===== config.mk =====
export PLATFORM = ihp-sg13g2
export DESIGN_NAME = vga_timing_gen
export DESIGN_NICKNAME = d
export VERILOG_FILES = /design/src/rtl/vga_timing_gen.sv
export SDC_FILE = /design/constraint.sdc
export NUM_CORES = 1
export LEC_CHECK = 0
export BUFFER_PORTS_ARGS = -buffer_cell sg13g2_buf_2
export CORE_ASPECT_RATIO = 0.7
export CORE_MARGIN = 17
export CORE_UTILIZATION = 45
export CTS_BUF_LIST = sg13g2_buf_8
export DETAILED_ROUTE_END_ITERATION = 10
export HOLD_SLACK_MARGIN = 0.05
export PLACE_DENSITY = 0.68
export SETUP_SLACK_MARGIN = 0.15
export SYNTH_ARGS = -nofsm -noshare
export SYNTH_HDL_FRONTEND = slang
export SYNTH_SLANG_ARGS = --single-unit
export TNS_END_PERCENT = 50

===== constraint.sdc =====
create_clock -name Clk -period 2.2 [get_ports Clk]
set_clock_uncertainty 0.15 [all_clocks]
set_input_delay 0.22 -clock Clk [delete_from_list [all_inputs] [get_ports Clk]]
set_output_delay 0.22 -clock Clk [all_outputs]
set_load 0.02 [all_outputs]

===== src/rtl/vga_timing_gen.sv =====
// 640x480@60 raster timing: pixel enable at Clk/2, scan counters and a registered
// decode stage producing coordinates, blanking, syncs and a vertical-blank strobe.
module vga_timing_gen #(
  parameter int unsigned H_VISIBLE = 640,
  parameter int unsigned H_FP      = 16,
  parameter int unsigned H_SYNC    = 96,
  parameter int unsigned H_BP      = 48,
  parameter int unsigned V_VISIBLE = 480,
  parameter int unsigned V_FP      = 10,
  parameter int unsigned V_SYNC    = 2,
  parameter int unsigned V_BP      = 33
) (
  input  logic        Clk,
  input  logic        Reset_n,
  output logic        pixel_clk,
  output logic        hs,
  output logic        vs,
  output logic        blank,
  output logic [9:0]  DrawX,
  output logic [9:0]  DrawY,
  output logic        vblank_start
);

  localparam int unsigned CW      = 10;
  localparam int unsigned KW      = 11;
  localparam int unsigned H_TOTAL = H_VISIBLE + H_FP + H_SYNC + H_BP;
  localparam int unsigned V_TOTAL = V_VISIBLE + V_FP + V_SYNC + V_BP;

  if (H_TOTAL > 1024 || V_TOTAL > 1024) begin : g_bad_totals
    $error("vga_timing_gen: H_TOTAL and V_TOTAL must not exceed 1024");
  end

  localparam logic [CW-1:0] H_LAST   = CW'(H_TOTAL - 1);
  localparam logic [CW-1:0] V_LAST   = CW'(V_TOTAL - 1);
  localparam logic [CW-1:0] V_VIS_C  = CW'(V_VISIBLE);
  // Decode bounds are one bit wider so a boundary of exactly 1024 still compares correctly
  localparam logic [KW-1:0] H_VIS_K  = KW'(H_VISIBLE);
  localparam logic [KW-1:0] V_VIS_K  = KW'(V_VISIBLE);
  localparam logic [KW-1:0] H_SB_K   = KW'(H_VISIBLE + H_FP);
  localparam logic [KW-1:0] H_SE_K   = KW'(H_VISIBLE + H_FP + H_SYNC);
  localparam logic [KW-1:0] V_SB_K   = KW'(V_VISIBLE + V_FP);
  localparam logic [KW-1:0] V_SE_K   = KW'(V_VISIBLE + V_FP + V_SYNC);

  logic          pix_ce_q;
  logic [CW-1:0] hc_q, hc_d;
  logic [CW-1:0] vc_q, vc_d;
  logic [KW-1:0] hc_k, vc_k;
  logic          blank_d, hs_d, vs_d, vbs_d;
  logic          blank_q, hs_q, vs_q, vbs_q;
  logic [CW-1:0] drawx_q, drawy_q;

  // Scan counters advance only on pixel-enable cycles
  always_comb begin
    hc_d = hc_q;
    vc_d = vc_q;
    if (pix_ce_q) begin
      if (hc_q == H_LAST) begin
        hc_d = '0;
        vc_d = (vc_q == V_LAST) ? '0 : vc_q + CW'(1);
      end else begin
        hc_d = hc_q + CW'(1);
      end
    end
  end

  // Decode of the current counter position, registered one Clk later
  always_comb begin
    hc_k    = {1'b0, hc_q};
    vc_k    = {1'b0, vc_q};
    blank_d = (hc_k < H_VIS_K) && (vc_k < V_VIS_K);
    hs_d    = !((hc_k >= H_SB_K) && (hc_k < H_SE_K));
    vs_d    = !((vc_k >= V_SB_K) && (vc_k < V_SE_K));
    vbs_d   = (hc_q == '0) && (vc_q == V_VIS_C) && !pix_ce_q;
  end

  always_ff @(posedge Clk or negedge Reset_n) begin
    if (!Reset_n) begin
      pix_ce_q <= 1'b0;
      hc_q     <= '0;
      vc_q     <= '0;
      blank_q  <= 1'b0;
      hs_q     <= 1'b1;
      vs_q     <= 1'b1;
      vbs_q    <= 1'b0;
      drawx_q  <= '0;
      drawy_q  <= '0;
    end else begin
      pix_ce_q <= ~pix_ce_q;
      hc_q     <= hc_d;
      vc_q     <= vc_d;
      blank_q  <= blank_d;
      hs_q     <= hs_d;
      vs_q     <= vs_d;
      vbs_q    <= vbs_d;
      drawx_q  <= hc_q;
      drawy_q  <= vc_q;
    end
  end

  assign pixel_clk    = pix_ce_q;
  assign hs           = hs_q;
  assign vs           = vs_q;
  assign blank        = blank_q;
  assign DrawX        = drawx_q;
  assign DrawY        = drawy_q;
  assign vblank_start = vbs_q;

endmodule


==> flow_metrics.tcl, run 1 <==
set metrics [dict create \
    core_area_um2 6830 \
    synth.avg_cell_area_um2 22.8 \
    ant_nets 0 \
    die-area_um2 14100 \
    gp_congestion 0.466 \
    num_vias 1188 \
    hold_viol_final 0 \
    cp_max_fo 7 \
    synth_cell_type_count 28 \
    tightest_slew_ns 0.360 \
    num_rows 18 \
    fmax_ghz 0.653 \
    worstSetupPathType "flip-flop to flip-flop" \
    relSlewSlack_pct 85.6 \
    synth_comb_area_leader "simple AND/OR/NAND/NOR gates" \
    seq_area_um2 2200 \
    grt_max_degree 9 \
    syn_area_um2 3210 \
    num_tap_cells 0 \
    grt_pass1_wl_mm 7.80 \
    cap_violations 0 \
    yosys_warnings 1 \
    ys_ff_latch 45 \
    grt_pass1_vias 1238 \
    wl_per_cell_um 25.9 \
    ctsResizeCount 0 \
    drc 0 \
    setup_viol 0 \
    synth_compound_area_share_pct 4.41 \
    fin_util_pct 54.5 \
    min_path_type "flip-flop to flip-flop" \
    tns_ns 0 \
    powerDensity_nw_per_um2 431 \
    required_ns 2.09 \
    numCtsBuffers 9 \
    multiInputGateArea_um2 936 \
    hold_buffers 0 \
    clk_latency_ns 0.17 \
    syn_inst 141 \
    worst_setup_path_start_kind "flip-flop" \
    layout-area-overhead-vs-synth_pct 15.9 \
    post-cts-setup-buffers 0 \
    drv_fanout 0 \
    fin_crit_sh_pct 69.6 \
    die_x_um 135 \
    rsz0062_at_grt "false" \
    clockBufferDepth 2 \
    clock-sinks 45 \
    synth_simple_gate_area_share_pct 18.9 \
    cp.arrival_ns 1.42 \
    final.fill_count 373 \
    status "completed" \
    h-tree-depth 3 \
    viasPerCell 6.39 \
    track_usage_pct 5.13 \
    wl_mm 4.82 \
    drtIter0Drc 79 \
    syn_nets 143 \
    cts_tree "built" \
    firstDrtPassIters 4 \
    io_pins 27 \
    layout-drive-gt1-share_pct 22.6 \
    hpwl_mm 3.48 \
    grt.overflow.total 0 \
    port_buffers 26 \
    n_antenna_cell 0 \
    start_util_pct 47.0 \
    synth_xor_area_share_pct 5.88 \
    clkTransAtPathRegs_ns 0.03 \
    final_nets 187 \
    synthMuxAreaShare_pct 0 \
    p_leak_nw 213 \
    fp.dieH_um 105 \
    antenna_found_initial 0 \
    synth.yosys.seq_area_share_pct 68.6 \
    post-route-min-period_ns 1.53 \
    slew_violations 0 \
    peakVddDrop_mv 2.59 \
    critPathCaptureType "flip-flop" \
    root_buffer "buf_8" \
]
where the power goes:
group          total (W)  switching [W]  internal, W
combinational  0.0000127      0.0000102   0.00000246
sequential       0.00109              0      0.00109
clock           0.000500       0.000195     0.000304
layout make-up:
type,instances,area share [%]
clock buffers,9,5.70
inverters,9,1.32
clock inverters,3,0.439
repair buffers,35,8.19
multi-input cells,85,25.1
flip-flops and latches,45,59.2
kinds of logic (layout without fill, tap and decap cells):
logic type      count (synthesis)  count (layout)
flops                          45              45
xor+xnor                       13              13
simple gates                   58              58
compound gates                 14              14
buf+inv                        11              56
synth_stat cells:
master,number,share of area [%]
or2_1,4,1.1
inv_1,9,1.5
or3_1,1,0.40
nand3_1,6,1.7
a221oi_1,1,0.45
or2_2,1,0.34
and4_1,1,0.45
buf_4,1,0.45
and2_1,2,0.56
nor3_1,8,2.3
or4_1,1,0.45
nor2_1,3,0.68
a22oi_1,1,0.34
xnor2_1,9,4.1
a21o_1,2,0.79
xor2_1,4,1.8
nand3b_1,1,0.40
a21oi_1,4,1.1
dfrbpq_1,45,69
nand4_1,5,1.7
and3_1,7,2.8
nor4_1,4,1.4
o21ai_1,6,1.7
buf_1,1,0.23
nand2_1,9,2.0
nor4_2,3,2.0
nor2b_1,1,0.28
nor2_2,1,0.34
per-stage QoR:
step	area, um2	power (W)	hold slack, ns	setup slack (ns)	instances
6_report	3720	0.00160	0.0555	0.668	186
5_1_grt	3720	0.00165	0.0640	0.564	186
4_1_cts	3720	0.00162	0.0563	0.668	186
3_3_place_gp	3490	0.00111	0.0462	0.754	174
3_5_place_dp	3490	0.00111	0.0502	0.685	174
2_1_floorplan	3210	0.00110	0.0693	0.845	141
registers in the layout, summed over array words and instances (netlist names):
signal        count
blank             1
vc_q             10
DrawY            10
hs                1
pixel_clk         1
hc_q             10
DrawX            10
vs                1
vblank_start      1
worst max-delay path, stage by stage (launching register included):
cell and delay (ns):
dfrbpq_1 0.26, nand4_1 0.31, or2_1 0.22, buf_1 0.16, or4_1 0.22, a22oi_1 0.09
layout by cell type, fill, tap and decap left out:
cell type,n
xnor2_1,9
nand3_1,6
nand4_1,5
nor4_1,4
dfrbpq_1,45
nand2_1,9
a21o_1,2
xor2_1,4
nor4_2,3
a22oi_1,1
and4_1,1
nor2_1,3
a21oi_1,4
or4_1,1
buf_8,9
nor2_2,1
a221oi_1,1
nand3b_1,1
nor3_1,8
buf_2,28
o21ai_1,6
and2_1,2
or2_2,1
or3_1,1
nor2b_1,1
inv_1,12
or2_1,4
buf_1,7
and3_1,7
worst paths after layout:
kind | startpoint | endpoint | slack [ns] | cells past startpoint
hold / removal | vc_q[0] | DrawY[0] | 0.06 | 0
setup / recovery | pixel_clk | vc_q[9] | 0.67 | 5
hold reg to reg | vc_q[0] | DrawY[0] | 0.06 | 0
max in group asynchronous | Reset_n | hc_q[1] | 1.12 | 4
setup reg to reg | pixel_clk | vc_q[9] | 0.67 | 5
min in group asynchronous | Reset_n | DrawY[6] | 0.13 | 1
metal layers:
metal,global-route usage (%),vias to the layer above,wire [um]
Metal1,-,623,-
Metal2,11.8,538,2480
Metal3,8.65,27,2160
Metal4,0.504,0,173
Metal5,0,-,0
(Power assumes the default switching activity.)
==> inputs of run 2 (changes only) <==
--- a/config.mk
+++ b/config.mk
@@ -12,7 +12,7 @@
 export CTS_BUF_LIST = sg13g2_buf_8
 export DETAILED_ROUTE_END_ITERATION = 10
 export HOLD_SLACK_MARGIN = 0.05
-export PLACE_DENSITY = 0.68
+export PLACE_DENSITY = 0.7
 export SETUP_SLACK_MARGIN = 0.15
 export SYNTH_ARGS = -nofsm -noshare
 export SYNTH_HDL_FRONTEND = slang
==> constraint.sdc (replaced) <==
create_clock -name Clk -period 1.36 [get_ports Clk]
set_clock_uncertainty 0.15 [all_clocks]
set_input_delay 0.136 -clock Clk [delete_from_list [all_inputs] [get_ports Clk]]
set_output_delay 0.136 -clock Clk [all_outputs]
set_load 0.02 [all_outputs]
==> flow_metrics.tcl, run 2 (synthesis gave the netlist of run 1 again) <==
set metrics [dict create \
    clkTransAtPathRegs_ns 0.03 \
    num_vias 1320 \
    final.fill_count 340 \
    slew_violations 0 \
    top_layer "Metal4" \
    layout-area-overhead-vs-synth_pct 25.6 \
    dr_wl_metal4_um 171 \
    final_nets 218 \
    fin_crit_sh_pct 87.4 \
    clock-sinks 45 \
    total_power_w 0.00263 \
    root_buffer "buf_8" \
    ant_nets 0 \
    internal-power_w 0.00227 \
    port_buffers 26 \
    clockBufferDepth 2 \
    clkPwrFrac_pct 31.9 \
    rsz0062_at_grt "true" \
    antenna_found_initial 0 \
    p_leak_nw 201 \
    grt_pass1_vias 1327 \
    critPathCaptureType "flip-flop" \
    gp_congestion 0.465 \
    swShare_pct 13.5 \
    num_rows 18 \
    fmax_ghz 0.841 \
    core_area_um2 6830 \
    netSwitchingPower_w 0.000353 \
    post-route-min-period_ns 1.19 \
    worstSetupPathType "flip-flop to flip-flop" \
    wl_metal2_mm 3.02 \
    min_path_type "input pin to asynchronous set/reset pin" \
    worst_setup_path_start_kind "flip-flop" \
    cpPeakStageDelay_ns 0.20 \
    grt_max_degree 9 \
    layout-drive-gt1-share_pct 24.4 \
    hold_viol_final 0 \
    track_usage_pct 5.58 \
    clk_latency_ns 0.17 \
    io_pins 27 \
    h-tree-depth 3 \
    setup_viol 0 \
    cap_violations 0 \
    crit_top_cell "buf_1" \
    powerDensity_nw_per_um2 651 \
    grt.overflow.total 0 \
    relSlewSlack_pct 89.3 \
    final_common_cell "dfrbpq_1" \
    metal3_length_mm 2.32 \
    cp_max_fo 5 \
    wl_mm 5.51 \
    tns_ns 0 \
    slowest_stage "dfrbpq_2" \
    fin_util_pct 59.1 \
    wl_per_cell_um 24.9 \
    crit_chain "buf_1, buf_1, buf_1, buf_1, buf_1, buf_1, buf_1, buf_1, buf_1, xor2_1" \
    final_cell_mix "dfrbpq_1 (40), buf_1 (35), buf_2 (28), inv_1 (16), buf_8 (11)" \
    grt_pass1_wl_mm 8.63 \
    status "completed" \
    num_tap_cells 0 \
    seqPwrFrac_pct 67.3 \
    start_util_pct 47.0 \
    combPwrFrac_pct 0.8 \
    hold_buffers 0 \
    die-area_um2 14100 \
    required_ns 1.25 \
    n_antenna_cell 0 \
    fp.dieH_um 105 \
    drv_fanout 0 \
    cp.arrival_ns 1.08 \
    numCtsBuffers 9 \
    drc 0 \
    firstDrtPassIters 4 \
    cts_tree "built" \
    die_x_um 135 \
    viasPerCell 5.97 \
    peakVddDrop_mv 5.67 \
    drtIter0Drc 75 \
    hpwl_mm 3.73 \
    tightest_slew_ns 0.269 \
]
## run 2: cell types whose count changed in the layout (fill, tap and decap cells not counted), moves of 4 or more
cell / change
inv_1: +4
dfrbpq_2: +5
dfrbpq_1: -5
buf_1: +28
## run 2: through the flow
stage / hold slack (ns) / area, um2 / setup slack [ns] / std cells
6_report: 0.0675 / 4040 / 0.172 / 221
5_1_grt: 0.0708 / 4040 / 0.0865 / 221
4_1_cts: 0.0667 / 3890 / 0.157 / 205
3_5_place_dp: 0.0857 / 3570 / 0.113 / 185
3_3_place_gp: 0.0789 / 3570 / 0.170 / 185
2_1_floorplan: 0.0693 / 3220 / 0.0691 / 141
## run 2: per-layer routing
layer   GRT usage (%)  vias to the layer above
Metal2           14.5                      601
Metal3           8.39                       34
Metal5              0                        -
Metal4          0.168                        0
Metal1              -                      685
## run 2: final timing paths
path / start / slack (ns) / endpoint / depth (start not counted)
min: Reset_n / 0.07 / DrawX[0] / 1
min in group Clk: hc_q[2] / 0.08 / DrawX[2] / 0
min reg2reg: hc_q[2] / 0.08 / DrawX[2] / 0
max: pixel_clk / 0.17 / hc_q[0] / 10
max in group asynchronous: Reset_n / 0.69 / hc_q[6] / 2
max reg2reg: pixel_clk / 0.17 / hc_q[0] / 10
## run 2: worst max-delay path, delay by kind of cell (launching register included)
family                    cells  cell delay (ns)
buffers and inverters         9             0.61
DFF                           1             0.20
xor gates and xnor gates      1             0.10
## run 2: power groups by stage
stage / Sequential, W / Combinational [W] / Clock, W
after global placement: 0.00178 / 0.0000207 / 0
after detailed placement: 0.00178 / 0.0000215 / 0
after CTS: 0.00177 / 0.0000217 / 0.000851
after floorplan: 0.00178 / 0.0000000123 / 0
after global routing: 0.00177 / 0.0000238 / 0.000911
final: 0.00177 / 0.0000213 / 0.000837
## run 2: layout make-up
| class | instances | area, um2 | share of cell area (%) |
|---|---|---|---|
| Clock buffer | 9 | 212 | 5.26 |
| Timing Repair Buffer | 66 | 570 | 14.1 |
| Clock inverter | 7 | 38.1 | 0.944 |
| Inverter | 9 | 49.0 | 1.21 |
| Multi-Input combinational cell | 85 | 953 | 23.6 |
| Sequential cell | 45 | 2210 | 54.9 |
## run 2: repair_timing
item	in CTS	in global routing
cloned	0	0
gates resized for setup	1	8
setup endpoints to repair	6	15
setup buffers	4	16
pin swaps	3	5
==> inputs of run 3 (changes only) <==
--- a/config.mk
+++ b/config.mk
@@ -6,13 +6,15 @@
 export NUM_CORES = 1
 export LEC_CHECK = 0
 export BUFFER_PORTS_ARGS = -buffer_cell sg13g2_buf_2
+export CELL_PAD_IN_SITES_DETAIL_PLACEMENT = 0
+export CELL_PAD_IN_SITES_GLOBAL_PLACEMENT = 2
 export CORE_ASPECT_RATIO = 0.7
 export CORE_MARGIN = 17
-export CORE_UTILIZATION = 45
+export CORE_UTILIZATION = 37
 export CTS_BUF_LIST = sg13g2_buf_8
 export DETAILED_ROUTE_END_ITERATION = 10
 export HOLD_SLACK_MARGIN = 0.05
-export PLACE_DENSITY = 0.7
+export PLACE_DENSITY_LB_ADDON = 0.1
 export SETUP_SLACK_MARGIN = 0.15
 export SYNTH_ARGS = -nofsm -noshare
 export SYNTH_HDL_FRONTEND = slang
==> flow_metrics.tcl, run 3 (synthesis gave the netlist of run 1 again) <==
set metrics [dict create \
    worst_setup_path_start_kind "flip-flop" \
    drv_fanout 0 \
    num_vias 1238 \
    metal3_length_mm 2.43 \
    combPwrFrac_pct 0.9 \
    wl_per_cell_um 24.7 \
    port_buffers 26 \
    status "completed" \
    fp.dieH_um 112 \
    grt.overflow.total 0 \
    gp_congestion 0.448 \
    slew_violations 0 \
    clockBufferDepth 2 \
    total_power_w 0.00263 \
    die-area_um2 16300 \
    seqPwrFrac_pct 67.2 \
    relSlewSlack_pct 90.4 \
    start_util_pct 38.3 \
    fin_crit_sh_pct 87.1 \
    n_antenna_cell 0 \
    dpl.cell_count 188 \
    final.fill_count 494 \
    swShare_pct 13.5 \
    wl_mm 5.31 \
    cp_max_fo 7 \
    core_area_um2 8380 \
    cap_violations 0 \
    drtIter0Drc 36 \
    h-tree-depth 3 \
    worstSetupPathType "flip-flop to flip-flop" \
    internal-power_w 0.00228 \
    layout-area-overhead-vs-synth_pct 24.2 \
    setup_viol 0 \
    numCtsBuffers 9 \
    grt_max_degree 9 \
    post-route-min-period_ns 1.19 \
    final_common_cell "dfrbpq_1" \
    hold_viol_final 0 \
    cts_tree "built" \
    grt_pass1_wl_mm 8.36 \
    hold_ws_ns 0.0952 \
    drc 0 \
    min_path_type "flip-flop to flip-flop" \
    dr_wl_metal4_um 13 \
    clkPwrFrac_pct 31.9 \
    layout-drive-gt1-share_pct 26.0 \
    stdcell_count 215 \
    final_cell_mix "dfrbpq_1 (40), buf_2 (31), buf_1 (26), inv_1 (16), buf_8 (10)" \
    peakVddDrop_mv 4.63 \
    critPathCaptureType "flip-flop" \
    num_rows 20 \
    clock-sinks 45 \
    fmax_ghz 0.844 \
    ant_nets 0 \
    viasPerCell 5.76 \
    top_layer "Metal4" \
    hpwl_mm 3.80 \
    fin_util_pct 47.6 \
    tightest_slew_ns 0.241 \
    powerDensity_nw_per_um2 659 \
    wl_metal2_mm 2.87 \
    firstDrtPassIters 4 \
    required_ns 1.26 \
    num_tap_cells 0 \
    clk_latency_ns 0.17 \
    io_pins 27 \
    grt_pass1_vias 1312 \
    netSwitchingPower_w 0.000354 \
    antenna_found_initial 0 \
    tns_ns 0 \
    rsz0062_at_grt "true" \
    p_leak_nw 296 \
    clkTransAtPathRegs_ns 0.03 \
    die_x_um 145 \
    root_buffer "buf_8" \
    cp.arrival_ns 1.08 \
    track_usage_pct 4.70 \
    final_nets 212 \
]
==> run 3: cell count changes in the layout (fill, tap and decap cells not counted) <==
cell / previous run / this run
nand2_2: 2 / 0
nor4_1: 4 / 3
nor3_2: 1 / 0
buf_2: 28 / 31
nor3_1: 7 / 8
or2_2: 2 / 4
buf_8: 11 / 10
nand2_1: 7 / 9
dlygate4sd3_1: 0 / 1
nor4_2: 3 / 4
or2_1: 3 / 1
buf_1: 35 / 26
==> run 3: layout make-up <==
class                   count  area (um2)  area share [%]
flip-flops and latches     45        2210            55.5
multi-input cells          85         953            23.9
repair buffers             60         524            13.1
clock buffers               9         212            5.32
inverters                   9        49.0            1.23
clock inverters             7        38.1           0.955
==> run 3: through the flow <==
stage	area, um2	setup WS [ns]
detailed placement	3600	0.101
global route	3990	0.106
floorplan	3220	0.0691
finish	3990	0.175
CTS	3880	0.146
global placement	3600	0.124
==> run 3: metal layers <==
metal,track usage (%),vias up
Metal5,0,-
Metal4,0,0
Metal3,7.77,4
Metal2,11.6,561
Metal1,-,673
==> run 3: power groups by stage <==
stage / sequential [W] / clock, W / combinational [W]
finish: 0.00177 / 0.000838 / 0.0000238
global route: 0.00177 / 0.000911 / 0.0000263
CTS: 0.00177 / 0.000855 / 0.0000246
detailed placement: 0.00178 / 0 / 0.0000228
global placement: 0.00178 / 0 / 0.0000222
floorplan: 0.00178 / 0 / 0.0000000123
==> run 3: path summary, 6_finish.rpt <==
kind	start	cells past startpoint	to	slack [ns]
max in group asynchronous	Reset_n	4	vc_q[6]	0.29
worst max-delay path	hc_q[3]	5	vc_q[7]	0.17
worst min register to register	vc_q[6]	0	DrawY[6]	0.1
worst min-delay path	vc_q[6]	0	DrawY[6]	0.1
min in group asynchronous	Reset_n	2	DrawX[0]	0.40
worst max register to register	hc_q[3]	5	vc_q[7]	0.17
==> run 3: critical path, cell delays in order, from the launching register on <==
cell      delay (ns)
dfrbpq_1        0.24
nand2_1         0.10
or2_2           0.21
buf_4           0.11
nor4_2          0.14
xor2_1          0.12
==> run 3: repair_timing <==
action / 4_1_cts / 5_1_grt
setup buffers: 2 / 8
hold endpoints to repair: 3 / 0
setup endpoints to repair: 2 / 15
resized for setup: 0 / 10
hold buffers: 1 / 0
pin swaps: 1 / 8
